This run uses the IHP SG13G2 PDK with a modified .lib file. The gates' delay, capacitance and power values were changed, so the results differ from those of the original IHP SG13G2. The other PDK files (.lef, .gds, wire RC) are unchanged.

**src/rtl/mem_refill_arbiter_if.sv**
```systemverilog
// Bundles the I/D requester handshakes and the backing-memory beat channel.
// The slave modport is the arbiter's view; the master modport is the cache and memory side.
interface mem_refill_arbiter_if #(
  parameter int WIDTH      = 32,
  parameter int ADDR_WIDTH = 32,
  parameter int BURST_LEN  = 4
);
  localparam int BEAT_W = $clog2(BURST_LEN);

  logic                  i_req;
  logic [ADDR_WIDTH-1:0] i_addr;
  logic                  d_req;
  logic                  d_we;
  logic [ADDR_WIDTH-1:0] d_addr;
  logic [WIDTH-1:0]      d_wdata;
  logic                  i_gnt;
  logic                  d_gnt;
  logic [BEAT_W-1:0]     beat;
  logic [WIDTH-1:0]      rdata;
  logic                  i_rvalid;
  logic                  d_rvalid;
  logic                  i_done;
  logic                  d_done;
  logic                  mem_req;
  logic                  mem_we;
  logic [ADDR_WIDTH-1:0] mem_addr;
  logic [WIDTH-1:0]      mem_wdata;
  logic                  mem_ack;
  logic [WIDTH-1:0]      mem_rdata;

  modport master (
    output i_req, i_addr, d_req, d_we, d_addr, d_wdata, mem_ack, mem_rdata,
    input  i_gnt, d_gnt, beat, rdata, i_rvalid, d_rvalid, i_done, d_done,
           mem_req, mem_we, mem_addr, mem_wdata
  );

  modport slave (
    input  i_req, i_addr, d_req, d_we, d_addr, d_wdata, mem_ack, mem_rdata,
    output i_gnt, d_gnt, beat, rdata, i_rvalid, d_rvalid, i_done, d_done,
           mem_req, mem_we, mem_addr, mem_wdata
  );
endinterface

```
**src/rtl/mem_refill_arbiter.sv**
```systemverilog
// Round-robin arbiter sharing one backing-memory channel between I-cache refills
// and D-cache refills/writebacks; each grant runs a full line burst of BURST_LEN beats.
module mem_refill_arbiter #(
  parameter int WIDTH      = 32,
  parameter int ADDR_WIDTH = 32,
  parameter int BURST_LEN  = 4
) (
  input logic                clk,
  input logic                rst,
  mem_refill_arbiter_if.slave bus
);
  localparam int BEAT_W = $clog2(BURST_LEN);
  localparam logic [ADDR_WIDTH-1:0] LINE_MASK = ~ADDR_WIDTH'(BURST_LEN * 4 - 1);
  localparam logic [BEAT_W-1:0]     LAST_BEAT = BEAT_W'(BURST_LEN - 1);
  localparam logic OWN_I = 1'b0;
  localparam logic OWN_D = 1'b1;

  typedef enum logic [1:0] {IDLE, BURST, DONE} state_t;

  state_t                state_reg, state_next;
  logic                  owner_reg, owner_next;
  logic                  we_reg, we_next;
  logic [ADDR_WIDTH-1:0] base_reg, base_next;
  logic [BEAT_W-1:0]     beat_reg, beat_next;
  logic                  last_owner_reg, last_owner_next;

  logic                  pick_d;
  logic                  in_burst;
  logic [1:0]            gnt_vec, rvalid_vec, done_vec;

  always_ff @(posedge clk) begin
    if (!rst) begin
      state_reg      <= IDLE;
      owner_reg      <= OWN_I;
      we_reg         <= 1'b0;
      base_reg       <= '0;
      beat_reg       <= '0;
      last_owner_reg <= OWN_I;
    end else begin
      state_reg      <= state_next;
      owner_reg      <= owner_next;
      we_reg         <= we_next;
      base_reg       <= base_next;
      beat_reg       <= beat_next;
      last_owner_reg <= last_owner_next;
    end
  end

  // D wins when alone, or on a tie when I had the channel last.
  assign pick_d = bus.d_req && (!bus.i_req || (last_owner_reg == OWN_I));

  always_comb begin
    state_next      = state_reg;
    owner_next      = owner_reg;
    we_next         = we_reg;
    base_next       = base_reg;
    beat_next       = beat_reg;
    last_owner_next = last_owner_reg;
    case (state_reg)
      IDLE: begin
        if (bus.i_req || bus.d_req) begin
          owner_next = pick_d;
          we_next    = pick_d ? bus.d_we : 1'b0;
          base_next  = (pick_d ? bus.d_addr : bus.i_addr) & LINE_MASK;
          beat_next  = '0;
          state_next = BURST;
        end
      end
      BURST: begin
        if (bus.mem_ack) begin
          if (beat_reg == LAST_BEAT) begin
            beat_next       = '0;
            last_owner_next = owner_reg;
            state_next      = DONE;
          end else begin
            beat_next = beat_reg + 1'b1;
          end
        end
      end
      DONE:    state_next = IDLE;
      default: state_next = IDLE;
    endcase
  end

  assign in_burst = (state_reg == BURST);

  // Index 0 is the I requester, index 1 the D requester.
  for (genvar gi = 0; gi < 2; gi++) begin : g_req
    assign gnt_vec[gi]    = in_burst && (owner_reg == 1'(gi));
    assign rvalid_vec[gi] = gnt_vec[gi] && !we_reg && bus.mem_ack;
    assign done_vec[gi]   = (state_reg == DONE) && (owner_reg == 1'(gi));
  end

  assign bus.i_gnt     = gnt_vec[0];
  assign bus.d_gnt     = gnt_vec[1];
  assign bus.i_rvalid  = rvalid_vec[0];
  assign bus.d_rvalid  = rvalid_vec[1];
  assign bus.i_done    = done_vec[0];
  assign bus.d_done    = done_vec[1];
  assign bus.beat      = beat_reg;
  assign bus.mem_req   = in_burst;
  assign bus.mem_we    = in_burst && we_reg;
  assign bus.mem_addr  = in_burst ? (base_reg + ADDR_WIDTH'({beat_reg, 2'b00})) : '0;
  assign bus.mem_wdata = (in_burst && (owner_reg == OWN_D) && we_reg) ? bus.d_wdata : '0;
  // Gated so the read bus is quiet outside read beats, including right after reset.
  assign bus.rdata     = (|rvalid_vec) ? bus.mem_rdata : '0;

endmodule

```
**src/flat_wrapper.sv**
```systemverilog
// flat-port wrapper written by rule: the top's interface ports become plain ports
module mem_refill_arbiter_flat 
#(
  parameter int WIDTH      = 32,
  parameter int ADDR_WIDTH = 32,
  parameter int BURST_LEN  = 4
)
  (clk, rst, bus_i_req, bus_i_addr, bus_d_req, bus_d_we, bus_d_addr, bus_d_wdata, bus_mem_ack, bus_mem_rdata, bus_i_gnt, bus_d_gnt, bus_beat, bus_rdata, bus_i_rvalid, bus_d_rvalid, bus_i_done, bus_d_done, bus_mem_req, bus_mem_we, bus_mem_addr, bus_mem_wdata);
  mem_refill_arbiter_if #(.WIDTH(WIDTH), .ADDR_WIDTH(ADDR_WIDTH), .BURST_LEN(BURST_LEN)) bus_i ();
  input logic clk;
  input logic rst;
  input wire logic [$bits(bus_i.i_req)-1:0] bus_i_req;
  input wire logic [$bits(bus_i.i_addr)-1:0] bus_i_addr;
  input wire logic [$bits(bus_i.d_req)-1:0] bus_d_req;
  input wire logic [$bits(bus_i.d_we)-1:0] bus_d_we;
  input wire logic [$bits(bus_i.d_addr)-1:0] bus_d_addr;
  input wire logic [$bits(bus_i.d_wdata)-1:0] bus_d_wdata;
  input wire logic [$bits(bus_i.mem_ack)-1:0] bus_mem_ack;
  input wire logic [$bits(bus_i.mem_rdata)-1:0] bus_mem_rdata;
  output wire logic [$bits(bus_i.i_gnt)-1:0] bus_i_gnt;
  output wire logic [$bits(bus_i.d_gnt)-1:0] bus_d_gnt;
  output wire logic [$bits(bus_i.beat)-1:0] bus_beat;
  output wire logic [$bits(bus_i.rdata)-1:0] bus_rdata;
  output wire logic [$bits(bus_i.i_rvalid)-1:0] bus_i_rvalid;
  output wire logic [$bits(bus_i.d_rvalid)-1:0] bus_d_rvalid;
  output wire logic [$bits(bus_i.i_done)-1:0] bus_i_done;
  output wire logic [$bits(bus_i.d_done)-1:0] bus_d_done;
  output wire logic [$bits(bus_i.mem_req)-1:0] bus_mem_req;
  output wire logic [$bits(bus_i.mem_we)-1:0] bus_mem_we;
  output wire logic [$bits(bus_i.mem_addr)-1:0] bus_mem_addr;
  output wire logic [$bits(bus_i.mem_wdata)-1:0] bus_mem_wdata;
  assign bus_i.i_req = bus_i_req;
  assign bus_i.i_addr = bus_i_addr;
  assign bus_i.d_req = bus_d_req;
  assign bus_i.d_we = bus_d_we;
  assign bus_i.d_addr = bus_d_addr;
  assign bus_i.d_wdata = bus_d_wdata;
  assign bus_i.mem_ack = bus_mem_ack;
  assign bus_i.mem_rdata = bus_mem_rdata;
  assign bus_i_gnt = bus_i.i_gnt;
  assign bus_d_gnt = bus_i.d_gnt;
  assign bus_beat = bus_i.beat;
  assign bus_rdata = bus_i.rdata;
  assign bus_i_rvalid = bus_i.i_rvalid;
  assign bus_d_rvalid = bus_i.d_rvalid;
  assign bus_i_done = bus_i.i_done;
  assign bus_d_done = bus_i.d_done;
  assign bus_mem_req = bus_i.mem_req;
  assign bus_mem_we = bus_i.mem_we;
  assign bus_mem_addr = bus_i.mem_addr;
  assign bus_mem_wdata = bus_i.mem_wdata;
  mem_refill_arbiter #(.WIDTH(WIDTH), .ADDR_WIDTH(ADDR_WIDTH), .BURST_LEN(BURST_LEN)) u_core (.clk(clk), .rst(rst), .bus(bus_i));
endmodule
```
**config.mk**
```make
export PLATFORM = ihp-sg13g2
export DESIGN_NAME = mem_refill_arbiter_flat
export DESIGN_NICKNAME = d
export VERILOG_FILES = /design/src/rtl/mem_refill_arbiter_if.sv /design/src/rtl/mem_refill_arbiter.sv /design/src/flat_wrapper.sv
export SDC_FILE = /design/constraint.sdc
export NUM_CORES = 1
export LEC_CHECK = 0
export BUFFER_PORTS_ARGS = -buffer_cell sg13g2_buf_2
export CAP_MARGIN = 0
export CORE_MARGIN = 20
export CORE_UTILIZATION = 40
export DETAILED_ROUTE_END_ITERATION = 10
export LIB_FILES = /design/modified/sg13g2_stdcell_typ_1p20V_25C.lib
export PLACE_DENSITY = 0.78
export SYNTH_ARGS = -nofsm -noshare
export SYNTH_HDL_FRONTEND = slang
export SYNTH_SLANG_ARGS = --single-unit
```
**constraint.sdc**
```tcl
create_clock -name clk -period 1.5 [get_ports clk]
set_input_delay 0.3 -clock clk [delete_from_list [all_inputs] [get_ports clk]]
set_output_delay 0.3 -clock clk [all_outputs]
set_load 0.1 [all_outputs]
```
**ihp-sg13g2_excerpts/config.mk**
```make
# Excerpt of ihp-sg13g2/config.mk
# A value set with ?= is a default, which the design's own settings replace.
export DONT_USE_CELLS += \
sg13g2_lgcp_1 \
sg13g2_sighold \
sg13g2_slgcp_1 \
sg13g2_dfrbp_2
export CORE_MARGIN ?= 17.5
export PLACE_DENSITY ?= 0.65
export MIN_ROUTING_LAYER    ?= Metal2
export MAX_ROUTING_LAYER    ?= Metal5
```
**ihp-sg13g2_excerpts/tech.lef**
```lef
# Excerpt of ihp-sg13g2/lef/sg13g2_tech.lef
LAYER Metal2
  TYPE ROUTING ;
  DIRECTION VERTICAL ;
  PITCH 0.48 ;
  WIDTH 0.20 ;
END Metal2
LAYER Metal3
  TYPE ROUTING ;
  DIRECTION HORIZONTAL ;
  PITCH 0.42 ;
  WIDTH 0.20 ;
END Metal3
LAYER Metal4
  TYPE ROUTING ;
  DIRECTION VERTICAL ;
  PITCH 0.48 ;
  WIDTH 0.20 ;
END Metal4
LAYER Metal5
  TYPE ROUTING ;
  DIRECTION HORIZONTAL ;
  PITCH 0.42 ;
  WIDTH 0.20 ;
END Metal5
# Excerpt of ihp-sg13g2/lef/sg13g2_stdcell.lef
SITE CoreSite
  CLASS CORE ;
  SIZE 0.48 BY 3.78 ;
END CoreSite
```
**ihp-sg13g2_excerpts/setRC.tcl**
```tcl
# Excerpt of ihp-sg13g2/setRC.tcl
# kohm/um and pF/um, for estimates until the routed wires are extracted.
set_layer_rc -layer Metal2 -resistance 2.53519E-03 -capacitance 1.69121E-04
set_layer_rc -layer Metal3 -resistance 1.54329E-03 -capacitance 1.82832E-04
set_layer_rc -layer Metal4 -resistance 6.31424E-04 -capacitance 1.66454E-04
set_layer_rc -layer Metal5 -resistance 6.84051E-04 -capacitance 8.57431E-05
set_wire_rc -signal -resistance 2.07259E-03 -capacitance 1.73072E-04
set_wire_rc -clock -resistance 2.48603E-03 -capacitance 1.44812E-04
```
**ihp-sg13g2_excerpts/modified/cells.lib**
```liberty
/* Modified .lib (not the original IHP SG13G2 values) */
/* Excerpt of the modified library that the flow read. Cells: for some kinds of gate, the type with
   the most instances after synthesis (run 1). It also covers part of the worst setup path after
   synthesis (run 1). Some of that path's arcs have their delay table, with only the index points
   near the path's slews and loads. The other tables are samples, cut to their first index points.
   Everything else is left out. */
/* /design/modified/sg13g2_stdcell_typ_1p20V_25C.lib (modified) */
library (sg13g2_stdcell_typ_1p20V_25C) {
  delay_model : table_lookup;
  capacitive_load_unit (1,pf);
  leakage_power_unit : "1pW";
  time_unit : "1ns";
  voltage_unit : "1V";
  nom_voltage : 1.2;
  power_lut_template (POWER_7x7ds1) {
    variable_1 : input_transition_time;
    variable_2 : total_output_net_capacitance;
  }
  lu_table_template (TIMING_DELAY_7x7ds1) {
    variable_1 : input_net_transition;
    variable_2 : total_output_net_capacitance;
  }
  power_lut_template (passive_POWER_7x1ds1) {
    variable_1 : input_transition_time;
  }
  cell (sg13g2_a221oi_1) {
    area : 14.5152;
    cell_leakage_power : 183.113;
    pin (Y) {
      direction : "output";
      function : "!((A1*A2)+(B1*B2)+C1)";
      max_capacitance : 0.3;
      timing () {
        related_pin : "A1";
        timing_sense : negative_unate;
        timing_type : combinational;
        cell_rise (TIMING_DELAY_7x7ds1) {
          index_1 ("0.0186, 0.0966");
          index_2 ("0.001, 0.0234");
          values ( \
            "0.129216, 0.371893", \
            "0.163516, 0.408738" \
          );
        }
      }
      internal_power () {
        related_pin : "C1";
        rise_power (POWER_7x7ds1) {
          index_1 ("0.0186, 0.0966, 0.174");
          index_2 ("0.001, 0.0234");
          values ( \
            "0.004477, 0.00485237", \
            "0.00430488, 0.00456528", \
            "0.00446657, 0.00457123" \
          );
        }
      }
    }
    pin (A1) {
      direction : "input";
      capacitance : 0.00332254;
    }
    pin (A2) {
      direction : "input";
      capacitance : 0.00336277;
    }
    pin (B1) {
      direction : "input";
      capacitance : 0.00327547;
    }
    pin (B2) {
      direction : "input";
      capacitance : 0.00338306;
    }
    pin (C1) {
      direction : "input";
      capacitance : 0.00319861;
    }
  }
  cell (sg13g2_and2_1) {
    area : 9.072;
    cell_leakage_power : 130.73;
    pin (X) {
      direction : "output";
      function : "(A*B)";
      max_capacitance : 0.3;
      timing () {
        related_pin : "B";
        timing_sense : positive_unate;
        timing_type : combinational;
        cell_rise (TIMING_DELAY_7x7ds1) {
          index_1 ("0.0186, 0.0966");
          index_2 ("0.039, 0.0648, 0.108");
          values ( \
            "0.265781, 0.369624, 0.543102", \
            "0.311837, 0.415722, 0.589424" \
          );
        }
      }
      internal_power () {
        related_pin : "B";
        rise_power (POWER_7x7ds1) {
          index_1 ("0.0186, 0.0966, 0.174");
          index_2 ("0.001, 0.0234, 0.039");
          values ( \
            "0.00921768, 0.00969244, 0.00969521", \
            "0.00892687, 0.00935186, 0.0094655", \
            "0.0088739, 0.00922816, 0.00926917" \
          );
        }
      }
    }
    pin (A) {
      direction : "input";
      capacitance : 0.00272054;
    }
    pin (B) {
      direction : "input";
      capacitance : 0.00271365;
    }
  }
  cell (sg13g2_and3_1) {
    area : 12.7008;
    pin (X) {
      direction : "output";
      function : "(A*B*C)";
      max_capacitance : 0.3;
      timing () {
        related_pin : "C";
        timing_sense : positive_unate;
        timing_type : combinational;
        cell_rise (TIMING_DELAY_7x7ds1) {
          index_1 ("0.0186, 0.0966");
          index_2 ("0.001, 0.0234, 0.039");
          values ( \
            "0.149301, 0.25857, 0.322523", \
            "0.1914, 0.301616, 0.365428" \
          );
        }
      }
    }
    pin (A) {
      direction : "input";
      capacitance : 0.00271322;
    }
    pin (B) {
      direction : "input";
      capacitance : 0.00269042;
    }
    pin (C) {
      direction : "input";
      capacitance : 0.00269905;
    }
  }
  cell (sg13g2_buf_1) {
    area : 7.2576;
    cell_leakage_power : 150.031;
    pin (X) {
      direction : "output";
      function : "A";
      max_capacitance : 0.3;
    }
    pin (A) {
      direction : "input";
      capacitance : 0.00210495;
    }
  }
  cell (sg13g2_buf_4) {
    area : 14.5152;
    pin (X) {
      direction : "output";
      function : "A";
      max_capacitance : 1.2;
      timing () {
        related_pin : "A";
        timing_sense : positive_unate;
        timing_type : combinational;
        cell_fall (TIMING_DELAY_7x7ds1) {
          index_1 ("0.0186, 0.0966");
          index_2 ("0.001, 0.0936");
          values ( \
            "0.0886713, 0.179837", \
            "0.14178, 0.234378" \
          );
        }
      }
    }
    pin (A) {
      direction : "input";
      capacitance : 0.003443;
    }
  }
  cell (sg13g2_buf_8) {
    area : 23.5872;
    pin (X) {
      direction : "output";
      function : "A";
      max_capacitance : 2.4;
      timing () {
        related_pin : "A";
        timing_sense : positive_unate;
        timing_type : combinational;
        cell_rise (TIMING_DELAY_7x7ds1) {
          index_1 ("0.0186, 0.0966");
          index_2 ("0.001, 0.1872");
          values ( \
            "0.079336, 0.18277", \
            "0.133023, 0.238127" \
          );
        }
      }
    }
    pin (A) {
      direction : "input";
      capacitance : 0.00796618;
    }
  }
  cell (sg13g2_dfrbpq_1) {
    area : 48.9888;
    cell_leakage_power : 387.992;
    pin (Q) {
      direction : "output";
      function : "IQ";
      max_capacitance : 0.3;
      timing () {
        related_pin : "CLK";
        timing_sense : non_unate;
        timing_type : rising_edge;
        cell_rise (TIMING_DELAY_7x7ds1) {
          index_1 ("0.0186, 0.0966");
          index_2 ("0.001, 0.0234, 0.039");
          values ( \
            "0.198516, 0.281376, 0.336387", \
            "0.246231, 0.329822, 0.38498" \
          );
        }
      }
    }
    pin (CLK) {
      direction : "input";
      capacitance : 0.00301895;
      internal_power () {
        rise_power (passive_POWER_7x1ds1) {
          index_1 ("0.0186, 0.0966");
          values ( \
            "0.012041, 0.0116199" \
          );
        }
      }
    }
    pin (D) {
      direction : "input";
      capacitance : 0.00154739;
    }
    pin (RESET_B) {
      direction : "input";
      capacitance : 0.00554446;
    }
    ff (IQ,IQN) {
      clear : "RESET_B'";
      clocked_on : "CLK";
      next_state : "D";
    }
  }
  cell (sg13g2_inv_1) {
    area : 5.4432;
    cell_leakage_power : 64.2633;
    pin (Y) {
      direction : "output";
      function : "!(A)";
      max_capacitance : 0.3;
    }
    pin (A) {
      direction : "input";
      capacitance : 0.00229396;
    }
  }
  cell (sg13g2_inv_8) {
    area : 18.144;
    pin (Y) {
      direction : "output";
      function : "!(A)";
      max_capacitance : 2.4;
      timing () {
        related_pin : "A";
        timing_sense : negative_unate;
        timing_type : combinational;
        cell_rise (TIMING_DELAY_7x7ds1) {
          index_1 ("0.0186, 0.0966");
          index_2 ("0.001, 0.1872, 0.312");
          values ( \
            "0.0191081, 0.0990146, 0.149854", \
            "0.035158, 0.148608, 0.201503" \
          );
        }
      }
    }
    pin (A) {
      direction : "input";
      capacitance : 0.0179606;
    }
  }
  cell (sg13g2_mux2_1) {
    area : 18.144;
    cell_leakage_power : 224.168;
    pin (X) {
      direction : "output";
      function : "(!S*A0)+(S*A1)";
      max_capacitance : 0.3;
      timing () {
        related_pin : "A0";
        timing_sense : positive_unate;
        timing_type : combinational;
        cell_rise (TIMING_DELAY_7x7ds1) {
          index_1 ("0.0186, 0.0966, 0.174");
          index_2 ("0.001, 0.0234, 0.039");
          values ( \
            "0.0793178, 0.150218, 0.194784", \
            "0.114972, 0.186207, 0.23087", \
            "0.139235, 0.211366, 0.256173" \
          );
        }
      }
    }
    pin (A0) {
      direction : "input";
      capacitance : 0.00228005;
    }
    pin (A1) {
      direction : "input";
      capacitance : 0.00236538;
    }
    pin (S) {
      direction : "input";
      capacitance : 0.00414125;
    }
  }
  cell (sg13g2_nand2_1) {
    area : 7.2576;
    cell_leakage_power : 73.9335;
    pin (Y) {
      direction : "output";
      function : "!(A*B)";
      max_capacitance : 0.3;
    }
    pin (A) {
      direction : "input";
      capacitance : 0.00279935;
    }
    pin (B) {
      direction : "input";
      capacitance : 0.00288878;
    }
  }
  cell (sg13g2_nand2b_1) {
    area : 9.072;
    pin (Y) {
      direction : "output";
      function : "!(!A_N*B)";
      max_capacitance : 0.3;
      timing () {
        related_pin : "B";
        timing_sense : negative_unate;
        timing_type : combinational;
        cell_fall (TIMING_DELAY_7x7ds1) {
          index_1 ("0.0966, 0.174");
          index_2 ("0.001, 0.0234");
          values ( \
            "0.0856367, 0.235152", \
            "0.105596, 0.278363" \
          );
        }
      }
    }
    pin (A_N) {
      direction : "input";
      capacitance : 0.00217491;
    }
    pin (B) {
      direction : "input";
      capacitance : 0.00293461;
    }
  }
  cell (sg13g2_nor2_1) {
    area : 7.2576;
    cell_leakage_power : 116.922;
    pin (Y) {
      direction : "output";
      function : "!(A+B)";
      max_capacitance : 0.3;
      timing () {
        related_pin : "A";
        timing_sense : negative_unate;
        timing_type : combinational;
        cell_rise (TIMING_DELAY_7x7ds1) {
          index_1 ("0.0186, 0.0966, 0.174");
          index_2 ("0.001, 0.0234, 0.039");
          values ( \
            "0.0436258, 0.179834, 0.273204", \
            "0.068235, 0.212202, 0.305886", \
            "0.0816067, 0.240444, 0.335323" \
          );
        }
      }
    }
    pin (A) {
      direction : "input";
      capacitance : 0.00334475;
    }
    pin (B) {
      direction : "input";
      capacitance : 0.00321097;
    }
  }
  cell (sg13g2_o21ai_1) {
    area : 9.072;
    cell_leakage_power : 202.624;
    pin (Y) {
      direction : "output";
      function : "!((A1+A2)*B1)";
      max_capacitance : 0.3;
      timing () {
        related_pin : "A1";
        timing_sense : negative_unate;
        timing_type : combinational;
        cell_rise (TIMING_DELAY_7x7ds1) {
          index_1 ("0.0186, 0.0966");
          index_2 ("0.001, 0.0234, 0.039");
          values ( \
            "0.0808782, 0.270589, 0.400491", \
            "0.115371, 0.309799, 0.440043" \
          );
        }
      }
    }
    pin (A1) {
      direction : "input";
      capacitance : 0.00266352;
    }
    pin (A2) {
      direction : "input";
      capacitance : 0.00263907;
    }
    pin (B1) {
      direction : "input";
      capacitance : 0.00253561;
    }
  }
  cell (sg13g2_or2_1) {
    area : 9.072;
    cell_leakage_power : 179.236;
    pin (X) {
      direction : "output";
      function : "(A+B)";
      max_capacitance : 0.3;
      timing () {
        related_pin : "A";
        timing_sense : positive_unate;
        timing_type : combinational;
        cell_rise (TIMING_DELAY_7x7ds1) {
          index_1 ("0.0186, 0.0966, 0.174");
          index_2 ("0.001, 0.0234");
          values ( \
            "0.0670764, 0.145586", \
            "0.111301, 0.190433", \
            "0.139821, 0.219988" \
          );
        }
      }
    }
    pin (A) {
      direction : "input";
      capacitance : 0.00192563;
    }
    pin (B) {
      direction : "input";
      capacitance : 0.00179175;
    }
  }
  cell (sg13g2_tiehi) {
    area : 7.2576;
    cell_leakage_power : 56.3241;
    pin (L_HI) {
      direction : "output";
      function : "1";
    }
  }
}
```
(results with the modified .lib)
-- The excerpt's cells in the synthesized netlist (run 1)
- instances and area (cell ; count ; total area (um^2)):
    and2_1 ; 98 ; 889.1
    a221oi_1 ; 57 ; 827.4
    dfrbpq_1 ; 35 ; 1714.6
    nor2_1 ; 35 ; 254.0
    inv_1 ; 35 ; 190.5
    o21ai_1 ; 32 ; 290.3
    buf_1 ; 26 ; 188.7
    buf_8 ; 7 ; 165.1
    nand2_1 ; 5 ; 36.3
    buf_4 ; 4 ; 58.1
    or2_1 ; 2 ; 18.1
    inv_8 ; 1 ; 18.1
    mux2_1 ; 1 ; 18.1
    and3_1 ; 1 ; 12.7
    nand2b_1 ; 1 ; 9.1
    tiehi ; 1 ; 7.3
    types not in the excerpt (9) ; 20 ; 205.0
    total ; 361 ; 4902.5

-- Worst setup path after synthesis (run 1), arc by arc
No wires, ideal clock.
- path type: register to output
- launch clock arrival: 0.0000 ns
- arc by arc (cell ; arc ; edge in and out ; input transition (ns) ; load (pF) ; arc delay (ns)):
    dfrbpq_1 ; CLK -> Q ; rise -> rise ; 0.0000 ; 0.0177 ; 0.2488
    nand2b_1 ; B -> Y ; rise -> fall ; 0.1032 ; 0.0033 ; 0.1029
    buf_4 ; A -> X ; fall -> fall ; 0.0598 ; 0.0396 ; 0.1551
    inv_8 ; A -> Y ; fall -> rise ; 0.0646 ; 0.1206 ; 0.0926
    and3_1 ; C -> X ; rise -> rise ; 0.0866 ; 0.0081 ; 0.2209
    buf_8 ; A -> X ; rise -> rise ; 0.0766 ; 0.0298 ; 0.1354
    buf_8 ; A -> X ; rise -> rise ; 0.0438 ; 0.0277 ; 0.1116
    and2_1 ; B -> X ; rise -> rise ; 0.0403 ; 0.1000 ; 0.5238
- arrival: 1.5912 ns
- required time: 1.2000 ns
- slack: -0.3912 ns

(results with the modified .lib)
==> results of run 1 <==
[logic make-up after synthesis]
group                  after synthesis
DFF                                 35
muxes                                1
AOI/OAI and AO/OA                   92
other                                2
buffers and inverters               77
and+or+nand+nor                    154
[per-stage QoR]
stage / setup TNS (ns) / utilization [%] / instance area, sq um
3_5_place_dp: -30.36 / 97.02 / 11340
3_3_place_gp: -14.59 / 97.02 / 11340
2_1_floorplan: -16.66 / - / 5302
==> impl_metrics.yaml, run 1 <==
placed_design:
  dp_slack_ns: -0.4678
  dp.cells: 661
  place_hpwl_um: 23460
  place_congestion: 0.5495
  portBuffers: 229
clock_tree:
  h-tree-depth: 3
  cts_root_buffer: "buf_4"
  cts_resized: 75
  clk_path_buf_depth: 2
  cts_setup_buffers: 12
  cts.sinks: 35
  cts.hold.buffers_added: 0
  cts_buffers: 9
status:
  error: "[ERROR DPL-0038] Utilization greater than 100%, impossible to legalize"
  outcome: "stopped before the end"
  stop_stage: "clock tree synthesis (4_1_cts)"
die:
  die_y_um: 150.7
  placementRows: 28
  initial_utilization_pct: 41.96
  io_pins: 240
  die_w_um: 150.7
synthesis:
  synth.top_cells.by_count: "98 x and2_1, 57 x a221oi_1, 35 x dfrbpq_1, 35 x inv_1, 35 x nor2_1"
  yosysMostFrequentCell: "and2_1"
  synthSimpleGateAreaFrac_pct: 27.61
  syn_inst: 361
  synth_ff_type: "dfrbpq_1"
  synthTopCellsByArea: "dfrbpq_1 35%, and2_1 18%, a221oi_1 17%"
  synth_seq_cells: 35
  ys.warnings.count: 1
  synth_seq_area_share_pct: 34.97
  synth_area_sq_mm: 0.004903
  synthMuxAreaShare_pct: 0.3701
  synth-xor-area-share_pct: 0
  synth-compound-area-share_pct: 23.35
  yosysUniqueCellTypes: 25
  postSynthAreaPerCell_sq_um: 13.58
  yosysTopAreaCellShare_pct: 34.97
  synth_comb_area_leader: "simple AND/OR/NAND/NOR gates"
  synth_top_area_cell: "dfrbpq_1"
==> run 2, diff against run 1 <==
Settings changed: CORE_UTILIZATION 40 to 25, PLACE_DENSITY 0.78 to default, PLACE_DENSITY_LB_ADDON from default to 0.15.
(results with the modified .lib)
==> run 2 against run 1 <==
Compared with the run above:
- the flow now finishes, with violations (negative setup slack)
- synthesized cell count stayed put
- area after synthesis stayed put
==> impl_metrics.yaml, run 2 <==
sta:
  layout_setup_ws_ns: -0.4602
  setup_viol: 100
  hold_ws_ns: 0.2961
  max_slew_margin_pct: 86.80
  fin_skew_ns: 0.006539
  timing.final.hold_violations: 0
  rsz0062_at_grt: "yes"
  min_period_ns: 1.960
  drv_fanout: 0
  slew_viol_final: 0
  tightest_slew_ns: 0.3310
  fin_crit_sh_pct: 130.7
  max_freq_ghz: 0.5102
placed_design:
  place_hpwl_um: 19360
  portBuffers: 229
  place_congestion: 0.6745
  placed_cell_area_sq_mm: 0.01144
drt:
  dr.pass1.iters: 4
  ant_nets: 0
  wl_um: 22030
  drt-metal2-wl_um: 11970
  dr.max_layer_used: "Metal4"
  vias: 3636
  wl_metal4_um: 461
  drt-initial-drc-count: 317
  wire_per_inst_um: 32.79
  dr_wl_metal3_um: 9601
  drcViolationCount: 0
  via_per_inst: 5.411
worst_setup_path:
  endpoint_kind: "output pin"
  slowest_stage: "and3_2"
  startpoint: "u_core.state_reg[1]"
  cp_top_family: "buffers and inverters"
  rrSetupSlack_ns: 0.02
  crit_buf_inv: 5
  rr_startpoint: "u_core.state_reg[1]"
  rr_worst_depth: 8
  path_depth: 8
  r2r_end: "u_core.bus.beat[1]"
  cp_max_fo: 8
  cp_slowest_stage_delay_ns: 0.24
  critPathMostFrequentCell: "buf_16"
  start_kind: "register"
  required_ns: 1.20
  critical_path_class: "register to output pin"
  crit_chain: "nand2b_1 -> buf_2 -> inv_8 -> and3_2 -> buf_8 -> buf_16 -> and2_2 -> buf_16"
  arrival_ns: 1.66
synthesis:
  synth_area_sq_mm: 0.004903
  synth.top_cells.by_count: "98 x and2_1, 57 x a221oi_1, 35 x dfrbpq_1, 35 x inv_1, 35 x nor2_1"
  synthTopCellsByArea: "dfrbpq_1 35%, and2_1 18%, a221oi_1 17%"
  yosysUniqueCellTypes: 25
  syn_inst: 361
  yosysMostFrequentCell: "and2_1"
  yosysTopAreaCellShare_pct: 34.97
  synth_seq_cells: 35
  synth_ff_type: "dfrbpq_1"
  synth_top_area_cell: "dfrbpq_1"
  postSynthAreaPerCell_sq_um: 13.58
  synth_seq_area_share_pct: 34.97
  ys.warnings.count: 1
pwr:
  p_seq_share_pct: 45.7
  leakagePower_nw: 700.7
  vdd_drop_max_mv: 3.090
  switchingPower_mw: 0.9319
  clockPowerShare_pct: 20.8
  comb_power_share_pct: 33.5
  swShare_pct: 28.59
  power.density_mw_per_mm2: 270.0
  fin_total_pwr_mw: 3.260
  p_int_mw: 2.327
clock_tree:
  cts_buffers: 9
  h-tree-depth: 3
  cts.sinks: 35
  clk_path_buf_depth: 2
  clock_latency_ns: 0.25
  cts_root_buffer: "buf_8"
  clk_pin_slew_ns: 0.04
  cts_tree: "built"
flow_run:
  maxCapViolations: 0
final_layout:
  fin_util_pct: 63.53
  final_cell_mix: "147 x buf_2, 105 x buf_16, 68 x and2_2"
  final_nets: 803
  largest_reg_flops: 28
  insertedDiodeCount: 0
  fin_area_sq_mm: 0.01207
  drive_gt1_share_pct: 56.85
  area_growth_pct: 146.3
  final_common_cell: "buf_2"
min_path:
  holdCritStartpoint: "bus_i_addr[15]"
  hold_path.class: "primary input to register"
  min_path_cells: 3
  min_to: "u_core.base_reg[15]"
die:
  io_pins: 240
  die_y_um: 180.0
  placementRows: 36
  initial_utilization_pct: 25.79
  core_area_sq_mm: 0.01901
  tap_cells: 0
  die_area_sq_mm: 0.03241
  die_w_um: 180.0
status:
  violations: "negative setup slack"
  outcome: "complete, but fails checks"
global_routing:
  grt_max_degree: 9
  grt_pass1_vias: 3841
  grt_pass1_wl_um: 31940
  track_usage_pct: 9.038
  antenna_found_initial: 0
  gr-total-overflow: 0
==> run 2: cell counts after synthesis <==
Identical to the previous run, type by type.
==> run 2: cell families (layout without fill, tap and decap cells) <==
| logic type | count (synthesis) | count (layout) | share of synthesized area (%) |
|---|---|---|---|
| mux | 1 | 1 | 0.3701 |
| flops | 35 | 35 | 34.97 |
| other cells | 2 | 37 | 0.2961 |
| compound gates | 92 | 92 | 23.35 |
| buf+inv | 77 | 353 | 13.40 |
| simple gates | 154 | 154 | 27.61 |
==> run 2: cell type report <==
type	instances	area [sq um]
fillers	951	6933
repair buffers	303	6904
multi-input cells	247	2689
flip-flops and latches	35	1718
clock buffers	14	284.9
tie cells	37	268.5
inverters	36	210.5
==> run 2: how the worst max path moves through the flow <==
stage                       end  slack [ns]
2_1_floorplan         bus_d_gnt       -0.22
3_3_place_gp       bus_rdata[8]       -0.32
3_5_place_dp       bus_rdata[8]       -0.35
4_1_cts        bus_mem_wdata[8]       -0.46
5_1_grt        bus_mem_wdata[5]       -0.57
6_report       bus_mem_wdata[8]       -0.46
==> run 2: what timing repair did <==
item	CTS	global route
hold endpoints to repair	0	0
pin swaps	8	6
gates resized for setup	39	12
hold buffers	0	0
setup buffers	7	1
setup endpoints to repair	103	124
==> run 2: routing by layer <==
metal / track usage (%) / up-vias
Metal5: 0 / -
Metal4: 0.1789 / 0
Metal3: 14.08 / 89
Metal2: 22.96 / 1688
Metal1: - / 1859
==> run 2: worst min-delay path: cells and delay by family <==
family | cells | cell delay, ns
AO/OA/AOI/OAI | 2 | 0.12
buffers and inverters | 1 | 0.08
==> run 2: power groups by stage <==
stage / Sequential, mW / Clock [mW] / Combinational, mW
after floorplan: 1.51 / 0 / 0.562
after global placement: 1.51 / 0 / 1.04
after detailed placement: 1.51 / 0 / 1.05
after CTS: 1.49 / 0.699 / 1.09
after global routing: 1.49 / 0.734 / 1.15
final: 1.49 / 0.678 / 1.09
==> run 2: stage by stage <==
step | cells | setup slack (ns) | TNS [ns]
2_1_floorplan | 396 | -0.2217 | -16.66
3_3_place_gp | 652 | -0.3224 | -19.75
3_5_place_dp | 652 | -0.3514 | -20.95
4_1_cts | 673 | -0.4565 | -37.14
5_1_grt | 672 | -0.5659 | -47.53
6_report | 672 | -0.4602 | -35.82
Note: power is estimated with default switching activity, not from simulation.
==> run 3, diff against run 2 <==
Settings changed: CORE_MARGIN 20 to 24, CORE_UTILIZATION 25 to 43.
(results with the modified .lib)
==> run 3 against run 2 <==
Compared with the run above:
- the flow now stops in detailed placement (3_5_place_dp)
- area after synthesis unchanged
- synthesized cell count unchanged
==> impl_metrics.yaml, run 3 <==
synthesis:
  synth-compound-area-share_pct: 23.35
  synthMuxAreaShare_pct: 0.3701
  yosysTopAreaCellShare_pct: 34.97
  synthSimpleGateAreaFrac_pct: 27.61
  synth_seq_cells: 35
  synth-xor-area-share_pct: 0
  syn_inst: 361
  synth_area_sq_mm: 0.004903
  postSynthAreaPerCell_sq_um: 13.58
  synthTopCellsByArea: "dfrbpq_1 35%, and2_1 18%, a221oi_1 17%"
  yosysUniqueCellTypes: 25
  synth_comb_area_leader: "simple AND/OR/NAND/NOR gates"
  yosysMostFrequentCell: "and2_1"
  ys.warnings.count: 1
  synth_seq_area_share_pct: 34.97
  synth.top_cells.by_count: "98 x and2_1, 57 x a221oi_1, 35 x dfrbpq_1, 35 x inv_1, 35 x nor2_1"
  synth_top_area_cell: "dfrbpq_1"
  synth_ff_type: "dfrbpq_1"
status:
  stop_stage: "detailed placement (3_5_place_dp)"
  error: "[ERROR DPL-0038] Utilization greater than 100%, impossible to legalize"
  outcome: "stopped before the end"
placed_design:
  place_congestion: 0.6080
  portBuffers: 229
die:
  die_w_um: 154.8
  die_y_um: 154.8
  io_pins: 240
  placementRows: 27
  initial_utilization_pct: 45.08
run 3: cell counts after synthesis:
No cell type changed its count.
run 3: through the flow:
stage / TNS (ns) / setup WS, ns / instance area [sq um] / hold WS, ns
floorplan: -16.66 / -0.2217 / 5302 / 0.3641
global placement: -15.68 / -0.2674 / 11250 / 0.3748
run 3: cell families after synthesis:
| family | after synthesis |
|---|---|
| compound gates | 92 |
| buf+inv | 77 |
| flops | 35 |
| mux | 1 |
| other cells | 2 |
| simple gates | 154 |
